File: config.mk
export PLATFORM = asap7
export DESIGN_NAME = ddr_init_seq
export DESIGN_NICKNAME = d
export VERILOG_FILES = /design/src/rtl/ddr_init_seq.sv
export SDC_FILE = /design/constraint.sdc
export NUM_CORES = 1
export LEC_CHECK = 0
export BUFFER_PORTS_ARGS = -buffer_cell BUFx2_ASAP7_75t_R
export CAP_MARGIN = 20
export CORE_UTILIZATION = 62
export CORNER = BC
export DETAILED_ROUTE_END_ITERATION = 8
export MAX_ROUTING_LAYER = M5
export PLACE_DENSITY = 0.87
export SLEW_MARGIN = 0
export SYNTH_ARGS = -nofsm -noshare
export SYNTH_HDL_FRONTEND = slang
export SYNTH_SLANG_ARGS = --single-unit
File: constraint.sdc
# times in ps, capacitances in fF
create_clock -name clk -period 460 [get_ports clk]
set_input_delay 92 -clock clk [delete_from_list [all_inputs] [get_ports clk]]
set_output_delay 92 -clock clk [all_outputs]
set_load 2 [all_outputs]
File: src/rtl/ddr_init_seq.sv
// Multi-channel DDR bring-up sequencer: reset pulse, calibration wait with timeout, retries.
// Optional compare-error capture is built when DDR_INIT_CMP_ERR_EN is defined.
module ddr_init_seq #(
   parameter int CH_NUM     = 2,
   parameter int RST_CYCLES = 16,
   parameter int TIMEOUT    = 65536,
   parameter int MAX_RETRY  = 3
) (
   input  logic              clk,
   input  logic              rst_n,
   input  logic              start,
   input  logic              clear_err,
   input  logic [CH_NUM-1:0] calib_done,
   input  logic [CH_NUM-1:0] cmp_err,
   output logic [CH_NUM-1:0] ddr_rst,
   output logic              busy,
   output logic              all_ready,
   output logic              fail,
   output logic [CH_NUM-1:0] fail_mask,
   output logic [3:0]        retry_cnt,
   output logic [CH_NUM-1:0] err_sticky
);

   localparam int CNT_MAX = (TIMEOUT > RST_CYCLES) ? TIMEOUT : RST_CYCLES;
   localparam int CNT_W   = $clog2(CNT_MAX);
   localparam logic [CNT_W-1:0] RST_LAST  = CNT_W'(RST_CYCLES - 1);
   localparam logic [CNT_W-1:0] TO_LAST   = CNT_W'(TIMEOUT - 1);
   localparam logic [3:0]       RETRY_LIM = 4'(MAX_RETRY);

   typedef enum logic [2:0] {IDLE, RESET, WAIT, READY, FAIL} state_t;

   state_t            state_reg, state_next;
   logic [CNT_W-1:0]  cnt_reg;
   logic [CH_NUM-1:0] calib_s1_reg, calib_s_reg;
   logic [3:0]        retry_reg;
   logic [CH_NUM-1:0] fail_mask_reg;
   logic [CH_NUM-1:0] err_set;
   logic [CH_NUM-1:0] err_sticky_reg;
   logic              calib_all;
   logic              tmo_ev;
   logic              restart;

   assign calib_all = &calib_s_reg;

   always_ff @(posedge clk or negedge rst_n) begin
      if (!rst_n) state_reg <= IDLE;
      else        state_reg <= state_next;
   end

   // A lost calibration in READY is handled exactly like a WAIT timeout.
   always_comb begin
      state_next = state_reg;
      tmo_ev     = 1'b0;
      restart    = 1'b0;
      case (state_reg)
         IDLE, FAIL: begin
            if (start) begin
               state_next = RESET;
               restart    = 1'b1;
            end
         end
         RESET: if (cnt_reg == RST_LAST) state_next = WAIT;
         WAIT: begin
            if (calib_all)                state_next = READY;
            else if (cnt_reg == TO_LAST)  tmo_ev     = 1'b1;
         end
         READY: if (!calib_all) tmo_ev = 1'b1;
         default: state_next = IDLE;
      endcase
      if (tmo_ev) state_next = (retry_reg < RETRY_LIM) ? RESET : FAIL;
   end

   always_comb begin
      ddr_rst   = {CH_NUM{(state_reg == RESET) || !rst_n}};
      busy      = (state_reg == RESET) || (state_reg == WAIT);
      all_ready = (state_reg == READY);
      fail      = (state_reg == FAIL);
   end

   always_ff @(posedge clk or negedge rst_n) begin
      if (!rst_n) begin
         calib_s1_reg  <= '0;
         calib_s_reg   <= '0;
         cnt_reg       <= '0;
         retry_reg     <= '0;
         fail_mask_reg <= '0;
      end else begin
         calib_s1_reg <= calib_done;
         calib_s_reg  <= calib_s1_reg;

         if ((state_next != state_reg) || !((state_reg == RESET) || (state_reg == WAIT)))
            cnt_reg <= '0;
         else
            cnt_reg <= cnt_reg + CNT_W'(1);

         if (restart)
            retry_reg <= '0;
         else if (tmo_ev && (retry_reg < RETRY_LIM))
            retry_reg <= retry_reg + 4'd1;

         if (restart)
            fail_mask_reg <= '0;
         else if (tmo_ev)
            fail_mask_reg <= ~calib_s_reg;
         else if (state_reg == READY)
            fail_mask_reg <= fail_mask_reg | err_set;
      end
   end

`ifdef DDR_INIT_CMP_ERR_EN
   logic [CH_NUM-1:0] err_s1_reg, err_s_reg;

   always_ff @(posedge clk or negedge rst_n) begin
      if (!rst_n) begin
         err_s1_reg <= '0;
         err_s_reg  <= '0;
      end else begin
         err_s1_reg <= cmp_err;
         err_s_reg  <= err_s1_reg;
      end
   end

   genvar gi;
   generate
      for (gi = 0; gi < CH_NUM; gi++) begin : g_err
         logic sticky_reg;
         assign err_set[gi] = (state_reg == READY) && err_s_reg[gi];
         // A set in the same cycle as clear_err wins.
         always_ff @(posedge clk or negedge rst_n) begin
            if (!rst_n)            sticky_reg <= 1'b0;
            else if (err_set[gi])  sticky_reg <= 1'b1;
            else if (clear_err)    sticky_reg <= 1'b0;
         end
         assign err_sticky_reg[gi] = sticky_reg;
      end
   endgenerate
`else
   logic unused_err_in;
   assign unused_err_in  = ^{cmp_err, clear_err};
   assign err_set        = '0;
   assign err_sticky_reg = '0;
`endif

   assign fail_mask  = fail_mask_reg;
   assign retry_cnt  = retry_reg;
   assign err_sticky = err_sticky_reg;

endmodule

# Word level (Yosys, flattened, before mapping)
# Cells that the tools add are included.
dict set report totals {
  wordCells 45
  mem_count 0
  register_bits 29
  out_inout_bits 13
  mem_bits_rw 0
  latchBits 0
  inputBits 8
  rom_bits 0
}
dict set report classes {
  n_div 0
  mul 0
  reduce_logical 11
  eq_ne 7
  addsub 2
  n_bitwise 1
  mux 17
  order_cmp 1
  n_shift 0
}
# op count
set ops {}
lappend ops {{$add 16x1->16 const B} 1}
lappend ops {{$eq 16x16->1 const B} 1}
lappend ops {{$eq 16x4->1 const B} 1}
lappend ops {{$mux 16} 1}
lappend ops {{$mux 3} 5}
lappend ops {{$pmux 3 s4} 1}
lappend ops {{$mux 4} 2}
lappend ops {{$eq 3x2->1 const B} 2}
lappend ops {{$mux 1} 5}
lappend ops {{$add 4x1->4 const B} 1}
lappend ops {{$lt 4x2->1 const B} 1}
lappend ops {{$mux 2} 2}
lappend ops {{$reduce_bool 2->1} 2}
lappend ops {{$eq 3x1->1 const B} 1}
lappend ops {{$eq 3x3->1 const B} 1}
lappend ops {{$logic_not 3->1} 1}
lappend ops {{$logic_or 1x1->1} 3}
lappend ops {{$ne 3x3->1} 1}
lappend ops {{$logic_not 1->1} 2}
lappend ops {{$not 2->2} 1}
lappend ops {{$pmux 1 s2} 1}
lappend ops {{$reduce_and 2->1} 1}
lappend ops {{$reduce_or 2->1} 1}
lappend ops {{$logic_and 1x1->1} 1}

# Longest topological paths before layout
# Gate-level depths: netlist of the first run.
dict set report depth {
  ltp_word 8
  mapped_depth 9
  ltp_nobuf 6
}

# Worst setup path after synthesis of the first run
# OpenSTA, ideal clock, no wires.
dict set report synth_timing {
  kind {flip-flop to flip-flop}
  start {register cnt_reg[0]}
  end {register cnt_reg[10]}
  setup_ps 4.8
  synth_period_minus_slack_ps 267.5
  slack_ps 192.5
  stages_incl_launch_ff 10
  arrival_ps 262.8
  path_buffers 3
  required_ps 455.2
  cell_sequence {DFFASRHQNx1 > BUFx6f > OR5x1 > OR4x1 > BUFx6f > OR3x2 > AO21x1 > AO32x2 > BUFx6f > AND2x4}
}
dict set report synth_between {
  elab_chain_cells 8
  word_cells_on_any_way 12
  cone_classes {1 x add/sub; 3 x eq/ne; 7 x mux; 1 x reduce/logical}
}
# item line_no
set synth_rtl {}
lappend synth_rtl {{start, declared} 33} ;# logic [CNT_W-1:0] cnt_reg;
lappend synth_rtl {{start signal, assigned} 94} ;# cnt_reg <= cnt_reg + CNT_W'(1);
lappend synth_rtl {{$eq 16x16->1} 65} ;# else if (cnt_reg == TO_LAST) tmo_ev = 1'b1;
lappend synth_rtl {{$mux 1} 65}
lappend synth_rtl {{$mux 1} 64} ;# if (calib_all) state_next = READY;
lappend synth_rtl {{$pmux 1 s2} 55} ;# case (state_reg)
lappend synth_rtl {{$mux 3} 70} ;# if (tmo_ev) state_next = (retry_reg < RETRY_LIM) ? RESET : FAIL;
lappend synth_rtl {{$ne 3x3->1} 91} ;# if ((state_next != state_reg) || !((state_reg == RESET) || (state_reg == WAIT)))
lappend synth_rtl {{$logic_or 1x1->1} 91}
lappend synth_rtl {{$mux 16 (*)} 91}
# Mark *: on every way between the ends. The rest lies on a longest branch, timed or not.
# A chain may end at the register's enable or synchronous reset.

# Worst setup path in the final report of the first run
dict set report layout_timing {
  start {register cnt_reg[0]}
  end {register cnt_reg[8]}
}
# Same word-level chain as after synthesis.

==> flow_summary.ini, run 1 <==
[power]
powerDensity_nw_per_um2 = 12060
switching_share_pct = 38.09
comb_power_share_pct = 41.4
ir_drop_v = 0.002989
power_frac_seq_pct = 33.2
p_total_uw = 315.5
p_switching_uw = 120.2
internal_power_uw = 195.3
total_leakage_power_nw = 12.99
clockPowerShare_pct = 25.4

[layout]
fin_nets = 195
area_growth_pct = 16.48
largest_reg_flops = 16
drive_above_1_share_pct = 32.45
final_util_pct = 77.71
instances_no_fill = 230
diodes = 0

[timing]
setup_ws_ps = 156.3
rsz0062_at_grt = no
final_max_slew_viol_count = 0
min_period_ps = 303.7
finalSetupTns_ps = 0
final.period_utilization_pct = 66.02
final-hold-violation-count = 0
final-setup-viol-count = 0
max_slew_margin_pct = 71.07
skew_ps = 3.409
worstMarginPinSlew_ps = 92.57
max_clock_freq_mhz = 3293

[clocking]
ctsHoldBuffers = 0
clockBufferDepth = 2
clock_latency_ps = 37
cts-root-buf = BUFx2
clock-sinks = 29
cts_setup_buffers = 0
cts_tree = done
clk_pin_slew_ps = 22
cts-resized-gates = 0
cts_buffers = 5
cts_max_level = 2

[worst_setup_path]
criticalPathCategory = reg -> reg
worst_path_max_delay_cell = DFFASRHQNx1
crit_chain = OR5x1 > OR4x1 > OR3x2 > AO21x1 > AO32x2 > AND2x4
crit_path_start_kind = flop
end_kind = flop
cp_max_fo = 16
required_ps = 493
arrival_ps = 337
slowest_delay_ps = 62

[synth]
synthAdderAreaFrac_pct = 0
synthFlopType = DFFASRHQNx1
yosys_warnings = 1
yosys.area_share.simple_pct = 27.19
syn-cell-area_um2 = 22.47
synthXorXnorAreaFrac_pct = 7.138
synth_cells = 144
synth_comb_area_leader = simple AND/OR/NAND/NOR gates
synth-compound-area-share_pct = 9.669
seq_area_frac_synth_pct = 48.93
ys_ff_latch = 29
synth.distinct_cells = 31
avgSynthCellArea_um2 = 0.1560
async_reset_ff_share_pct = 100.0

[floorplan]
rows = 21
dieArea_um2 = 64.30
die_h_um = 8.019
ios = 21
coreArea_um2 = 33.68
start_util_pct = 66.71
die_w_um = 8.019

[placement]
hpwl_um = 252.8
dp_cells = 222
dp_slack_ps = 163.7
place_congestion = 0.5189
portBuffers = 15

[global_routing]
grtUsagem3_pct = 14.04
overflow = 0
grt_start_max_net_pins = 31
grt_usage_pct = 9.105
grt_pass1_vias = 1328
grtUsagem4_pct = 2.263
grt_pass1_wl_um = 591
grt_use_m2_pct = 15.24
top_usage_layer = M2

[hold_path]
min_path_type = reg -> reg

[detailed_routing]
drc = 0
first_pass_iters = 3
vias = 1385
vias_per_cell = 6.022
routed_wl_um = 332
antenna_left = 0
drtIter0Drc = 8
routedWlPerCell_um = 1.443

[outcome]
status = completed

[run]
maxCapViolCount = 0
## worst paths after layout
kind,endpoint,startpoint,cells past startpoint,slack (ps)
hold / removal,calib_s_reg[1],calib_s1_reg[1],1,28
min in group asynchronous,retry_cnt[0],rst_n,1,66
setup reg to reg,cnt_reg[8],cnt_reg[0],6,156
max in group asynchronous,cnt_reg[3],rst_n,1,373
hold reg to reg,calib_s_reg[1],calib_s1_reg[1],1,28
setup / recovery,cnt_reg[8],cnt_reg[0],6,156
## per-layer routing
metal | share of wire (%) | wire [um] | up-vias
M2 | 36 | 120 | 763
M1 | - | - | 529
M4 | 8.1 | 27 | 18
M6 | 0 | 0 | 0
M7 | 0 | 0 | -
M5 | 3.9 | 13 | 0
M3 | 52 | 171 | 75
## power groups by stage
| stage | registers, mW | logic [mW] | clock network [mW] |
|---|---|---|---|
| final | 0.105 | 0.131 | 0.0801 |
| after CTS | 0.105 | 0.131 | 0.0809 |
| after global placement | 0.106 | 0.129 | 0 |
| after detailed placement | 0.107 | 0.131 | 0 |
| after floorplan | 0.0952 | 0.134 | 0 |
| after global routing | 0.106 | 0.137 | 0.0828 |
## worst max-delay path, delay by kind of cell (launching register included)
kind             cells  cell delay, ps
AND/OR/NAND/NOR      4             166
AO/OA/AOI/OAI        2              65
flip-flops           1              62
## cell families after synthesis
| group | after synthesis |
|---|---|
| AO/OA/AOI/OAI | 19 |
| XOR/XNOR | 10 |
| buffers and inverters | 24 |
| flip-flops | 29 |
| other | 2 |
| AND/OR/NAND/NOR | 60 |
## cells in the mapped netlist, types with 2 or more instances
| master | number | share of area (%) |
|---|---|---|
| AND2x4 | 8 | 5.2 |
| OR3x1 | 11 | 4.3 |
| AND4x1 | 3 | 1.4 |
| AO21x1 | 5 | 1.9 |
| AND3x2 | 2 | 0.91 |
| NOR2x1 | 2 | 0.78 |
| DFFASRHQNx1 | 29 | 49 |
| NAND2x1 | 2 | 0.78 |
| OA21x2 | 2 | 0.91 |
| XNOR2x2 | 2 | 1.4 |
| INVx1 | 16 | 3.1 |
| XOR2x2 | 8 | 5.7 |
| OR4x1 | 2 | 0.91 |
| AND2x2 | 9 | 3.5 |
| BUFx2 | 5 | 1.6 |
| AND3x1 | 12 | 4.7 |
| OAI21x1 | 7 | 3.6 |
| NOR3x1 | 2 | 1.4 |
| BUFx6f | 3 | 1.9 |
| OR2x2 | 3 | 1.2 |
## layout by cell type (no fill, tap or decap), types with 2 or more instances in the layout
cell type,Yosys,routed
OR2x2,3,3
XOR2x2,8,8
BUFx12,0,2
TIEHIx1,1,29
OA21x2,2,2
AO21x1,5,5
AND3x1,12,12
TIELOx1,1,2
OR3x1,11,11
AND3x2,2,2
DFFASRHQNx1,29,29
NOR2x1,2,2
AND4x1,3,3
BUFx2,5,20
NOR3x1,2,2
OR4x1,2,2
XNOR2x2,2,2
AND2x2,9,9
AND2x4,8,8
NAND2x1,2,2
INVx1,16,16
OAI21x1,7,7
## final cells by class
class	count	area (um^2)
clock buffer	7	0.8311
clock inverter	1	0.08748
fill	169	7.509
inverter	16	0.6998
multi-input combinational	89	9.885
sequential	29	10.99
tap	42	1.225
tie	31	1.356
timing repair buffer	15	1.094
## through the flow
stage                     instance area, um^2  hold WS (ps)
after floorplan                         23.74         30.83
after global placement                  25.25         31.17
after detailed placement                25.25         31.19
after CTS                               26.17         29.03
after global routing                    26.17         29.74
final                                   26.17         28.46
Note: power is estimated with default switching activity, not from simulation.
==> run 2: changes to the inputs <==
Settings changed: CORE_UTILIZATION 62 to 52, PLACE_DENSITY 0.87 to 0.78.
Clock period 460 ps to 260 ps, I/O delays scaled along.
==> run 2 against run 1 <==
Final cell count is 8.3% higher. Final area is 5.0% higher. Count of clock-buffer cells in the layout is 1 higher. Non-clock buffer count is 13 higher. Setup slack worse by 150 ps. First-iteration DRC count grew to 3.3 times the previous value. Clock power is 75% higher. Sequential power is 61% higher. Sequential cell count stayed put. Largest power group unchanged. Global-route usage is 0.73 points lower. Die area is 14% higher. Critical endpoint is now cnt_reg[12]. Register-to-register slack worse by 150 ps.
==> flow_summary.ini, run 2 (synthesis gave the netlist of run 1 again) <==
[outcome]
status = completed

[global_routing]
overflow = 0
grt_start_max_net_pins = 30
grt_pass1_vias = 1377
grt_pass1_wl_um = 609
grt_usage_pct = 8.372

[run]
maxCapViolCount = 0

[placement]
place_area_um2 = 26.56
portBuffers = 15
place_congestion = 0.5309
hpwl_um = 266.4

[timing]
final-hold-violation-count = 0
max_clock_freq_mhz = 4009
min_period_ps = 249.4
final-setup-viol-count = 0
finalSetupTns_ps = 0
rsz0062_at_grt = no
worstMarginPinSlew_ps = 65.49
final.period_utilization_pct = 95.93
skew_ps = 2.909
max_slew_margin_pct = 79.54
final_max_slew_viol_count = 0

[clocking]
cts_buffers = 5
ctsHoldBuffers = 0
clk_pin_slew_ps = 21
cts_tree = done
clock_latency_ps = 36
cts_max_level = 2
clock-sinks = 29
cts_setup_buffers = 0
clockBufferDepth = 2
cts-resized-gates = 0
cts-root-buf = BUFx2

[layout]
largest_reg_flops = 16
final_cell_mix = 29 x DFFASRHQNx1, 29 x TIEHIx1, 21 x BUFx2
diodes = 0
fin_nets = 208
area_growth_pct = 22.26
drive_above_1_share_pct = 36.82
finish.instance_area_um2 = 27.47

[detailed_routing]
vias_per_cell = 5.759
drtIter0Drc = 26
first_pass_iters = 2
drc = 0
vias = 1434
routedWlPerCell_um = 1.390
routed_wl_um = 346
antenna_left = 0

[floorplan]
dieArea_um2 = 73.50
start_util_pct = 53.07
ios = 21
die_h_um = 8.573
die_w_um = 8.573
rows = 24
coreArea_um2 = 42.34

[worst_setup_path]
crit_path_start_kind = flop
criticalPathCategory = reg -> reg
arrival_ps = 282
required_ps = 293
cp_max_fo = 16
end_kind = flop

[power]
total_leakage_power_nw = 14.61
ir_drop_v = 0.004026
powerDensity_nw_per_um2 = 20990

[hold_path]
min_path_type = in -> reg
[run 2: cell count changes in the layout (fill, tap and decap cells not counted)]
| cell | delta |
|---|---|
| BUFx3 | +13 |
| INVx4 | -1 |
| BUFx2 | +1 |
[run 2: area by class of cell]
| type | count | area, um^2 |
|---|---|---|
| Sequential cell | 29 | 10.99 |
| Inverter | 16 | 0.6998 |
| Fill cell | 228 | 14.87 |
| Tie cell | 31 | 1.356 |
| Tap cell | 48 | 1.400 |
| Multi-Input combinational cell | 89 | 9.885 |
| Clock buffer | 8 | 0.9040 |
| Timing Repair Buffer | 28 | 2.231 |
[run 2: worst paths after layout]
path	startpoint	endpoint	slack [ps]	cells after the start
worst max-delay path	cnt_reg[1]	cnt_reg[12]	11	6
worst min-delay path	calib_done[0]	calib_s1_reg[0]	12	1
worst max register to register	cnt_reg[1]	cnt_reg[12]	11	6
worst min register to register	calib_s1_reg[0]	calib_s_reg[0]	31	1
max in group asynchronous	rst_n	fail_mask[0]	210	2
min in group asynchronous	rst_n	cnt_reg[0]	34	2
[run 2: report_power, final]
group | internal, mW | switching [mW]
Combinational | 0.135 | 0.133
Clock | 0.0822 | 0.0577
Sequential | 0.148 | 0.0207
Total | 0.365 | 0.212
[run 2: per-layer routing]
metal,global-route usage (%),up-vias,routed length (um)
M4,2.304,15,24
M1,-,555,-
M2,13.32,799,131
M6,-,0,0
M3,12.62,65,175
M7,-,-,0
M5,3.333,0,15
[run 2: critical path, cell delays in order, from the launching register on]
cell and delay [ps]:
DFFASRHQNx1 46, OR5x1 38, OR4x1 36, OR3x2 32
AO21x1 20, AO32x2 45, AND2x4 25
[run 2: through the flow]
| step | hold WS, ps | total power [mW] | util (%) | setup WS, ps | instances |
|---|---|---|---|---|---|
| global placement | 31.00 | 0.4370 | 62.74 | 18.25 | 241 |
| floorplan | 30.83 | 0.4059 | - | -7.137 | 173 |
| detailed placement | 31.28 | 0.4412 | 62.74 | 16.22 | 241 |
| finish | 11.78 | 0.5766 | 64.88 | 10.58 | 249 |
| global route | 8.783 | 0.5974 | 64.88 | 4.167 | 249 |
| CTS | 11.09 | 0.5804 | 64.88 | 12.58 | 249 |
==> run 3: changes to the inputs <==
Settings changed: ABC_AREA set to 1, CORE_UTILIZATION 52 to 53.
==> run 3 against run 2 <==
Count of clock-buffer cells in the layout decreased by 2. Setup slack improved by 7.6 ps. Sequential power is 5% lower. Total power grew 7.5%. Sequential share of layout area down 5.7 points. Combinational power up 31%. Fmax is 3.2% higher.
==> flow_summary.ini, run 3 <==
[clocking]
clock_latency_ps = 37
ctsHoldBuffers = 0
clk_pin_slew_ps = 23
cts_max_level = 2
cts_tree = done
cts-root-buf = BUFx2
clock-sinks = 29
cts-resized-gates = 0
cts_buffers = 5
clockBufferDepth = 2

[synth]
avgSynthCellArea_um2 = 0.1456
yosys.area.top_type_share_pct = 40.82
synth.distinct_cells = 29
synth_cells = 185
yosys-top-cells-count = 29 x DFFASRHQNx1, 25 x INVx1, 22 x NAND2x1
yosys.area.top_type = DFFASRHQNx1
async_reset_ff_share_pct = 100.0
synth_most_common_cell = DFFASRHQNx1
seq_area_frac_synth_pct = 40.82
syn-cell-area_um2 = 26.93
yosys_warnings = 1
ys_ff_latch = 29
synth.area.top_cells = DFFASRHQNx1 41%, NOR3x1 11%, NAND2x1 7.1%, NOR2x1 5.2%, INVx1 4.1%
synthFlopType = DFFASRHQNx1

[timing]
worstMarginPinSlew_ps = 66.23
max_clock_freq_mhz = 4136
final_max_slew_viol_count = 0
final-setup-viol-count = 0
final-hold-violation-count = 0
max_slew_margin_pct = 79.30
hold_slack_ps = 11.91
rsz0062_at_grt = no
final.period_utilization_pct = 93.00
setup_ws_ps = 18.21
finalSetupTns_ps = 0
min_period_ps = 241.8
skew_ps = 3.361

[global_routing]
grt_pass1_wl_um = 649
grt_pass1_vias = 1594
grt_usage_pct = 7.709
overflow = 0
grt_start_max_net_pins = 30

[layout]
fin_nets = 251
area_growth_pct = 18.90
largest_reg_flops = 16
drive_above_1_share_pct = 27.46
diodes = 0
instances_no_fill = 296
finish.instance_area_um2 = 32.02
final_cell_mix = 29 x DFFASRHQNx1, 29 x TIEHIx1, 25 x INVx1

[power]
internal_power_uw = 322.4
comb_power_share_pct = 56.5
powerDensity_nw_per_um2 = 19350
p_switching_uw = 297.2
switching_share_pct = 47.96
power_frac_seq_pct = 25.8
clockPowerShare_pct = 17.7
total_leakage_power_nw = 14.49
ir_drop_v = 0.004437

[placement]
place_congestion = 0.5614
dp_cells = 281
place_area_um2 = 30.65
hpwl_um = 288.4
dp_slack_ps = 13.68
portBuffers = 15

[worst_setup_path]
crit_path_start_kind = flop
arrival_ps = 265
criticalPathCategory = reg -> reg
required_ps = 283
end_kind = flop
cp_max_fo = 8

[detailed_routing]
vias_per_cell = 5.547
wl_m3_um = 189
antenna_left = 0
routed_wl_um = 375
first_pass_iters = 3
routedWlPerCell_um = 1.267
drtIter0Drc = 22
drc = 0
dr_wl_m4_um = 15
vias = 1642
wl_m2_um = 153

[floorplan]
coreArea_um2 = 49.66
start_util_pct = 54.23
dieArea_um2 = 83.32
die_w_um = 9.128
die_h_um = 9.128
rows = 26
ios = 21

[hold_path]
min_path_type = in -> reg

[run]
maxCapViolCount = 0

[outcome]
status = completed
[run 3: cell count changes after synthesis, moves of 4 or more]
cell     previous run  this run
NAND2x1             2        22
NOR3x1              2        18
NOR2x1              2        16
OR3x1              11         1
INVx1              16        25
AND2x4              8         0
AOI21x1             1         9
AND3x1             12         6
AND2x2              9         5
NOR2x2              0         4
[run 3: power groups by stage]
stage / clock network (mW) / logic (mW) / registers, mW
floorplan: 0 / 0.276 / 0.161
global placement: 0 / 0.295 / 0.163
detailed placement: 0 / 0.296 / 0.164
CTS: 0.112 / 0.296 / 0.160
global route: 0.116 / 0.364 / 0.161
finish: 0.110 / 0.350 / 0.160
[run 3: cell families (layout without fill, tap and decap cells)]
group	after synthesis	after routing	synth area share, %
XOR/XNOR	11	11	6.551
other	2	31	0.3249
buffers and inverters	35	65	7.742
AO/OA/AOI/OAI	28	28	11.53
AND/OR/NAND/NOR	80	80	33.03
flip-flops	29	29	40.82
[run 3: layout make-up]
cell class / instances / area [um^2]
fill: 281 / 17.64
tap: 52 / 1.516
sequential: 29 / 10.99
clock inverter: 2 / 0.1604
timing repair buffer: 28 / 2.347
multi-input combinational: 119 / 13.76
clock buffer: 6 / 0.5395
inverter: 29 / 1.341
tie: 31 / 1.356
[run 3: worst paths after layout]
path	to	slack, ps	start	depth (start not counted)
setup / recovery	cnt_reg[6]	18	state_reg[1]	9
hold / removal	calib_s1_reg[0]	12	calib_done[0]	1
setup reg to reg	cnt_reg[6]	18	state_reg[1]	9
hold reg to reg	calib_s_reg[1]	32	calib_s1_reg[1]	1
max in group asynchronous	calib_s1_reg[1]	209	rst_n	2
min in group asynchronous	cnt_reg[5]	32	rst_n	2
[run 3: worst max-delay path: stages (launching register included)]
cell	delay, ps
DFFASRHQNx1	61
NOR2x1	22
INVx2	12
AO21x1	31
AOI21x1	25
NAND2x1	11
AOI21x1	13
NOR2x2	17
BUFx6f	21
NOR3x1	10
[run 3: through the flow]
step	power, mW	util [%]
after global placement	0.4587	61.71
after detailed placement	0.4592	61.71
final	0.6196	64.47
after CTS	0.5679	63.12
after global routing	0.6412	64.47
after floorplan	0.4369	-
[run 3: routing by layer]
metal / GRT usage, % / share of wire, %
M2: 13.07 / 41
M3: 11.88 / 50
M4: 1.293 / 4.0
M5: 2.703 / 4.3
M6: - / 0
M7: - / 0
[run 3: repair_timing]
action,4_1_cts,5_1_grt
setup endpoints to repair,0,5
hold endpoints to repair,0,0
setup buffers,0,7
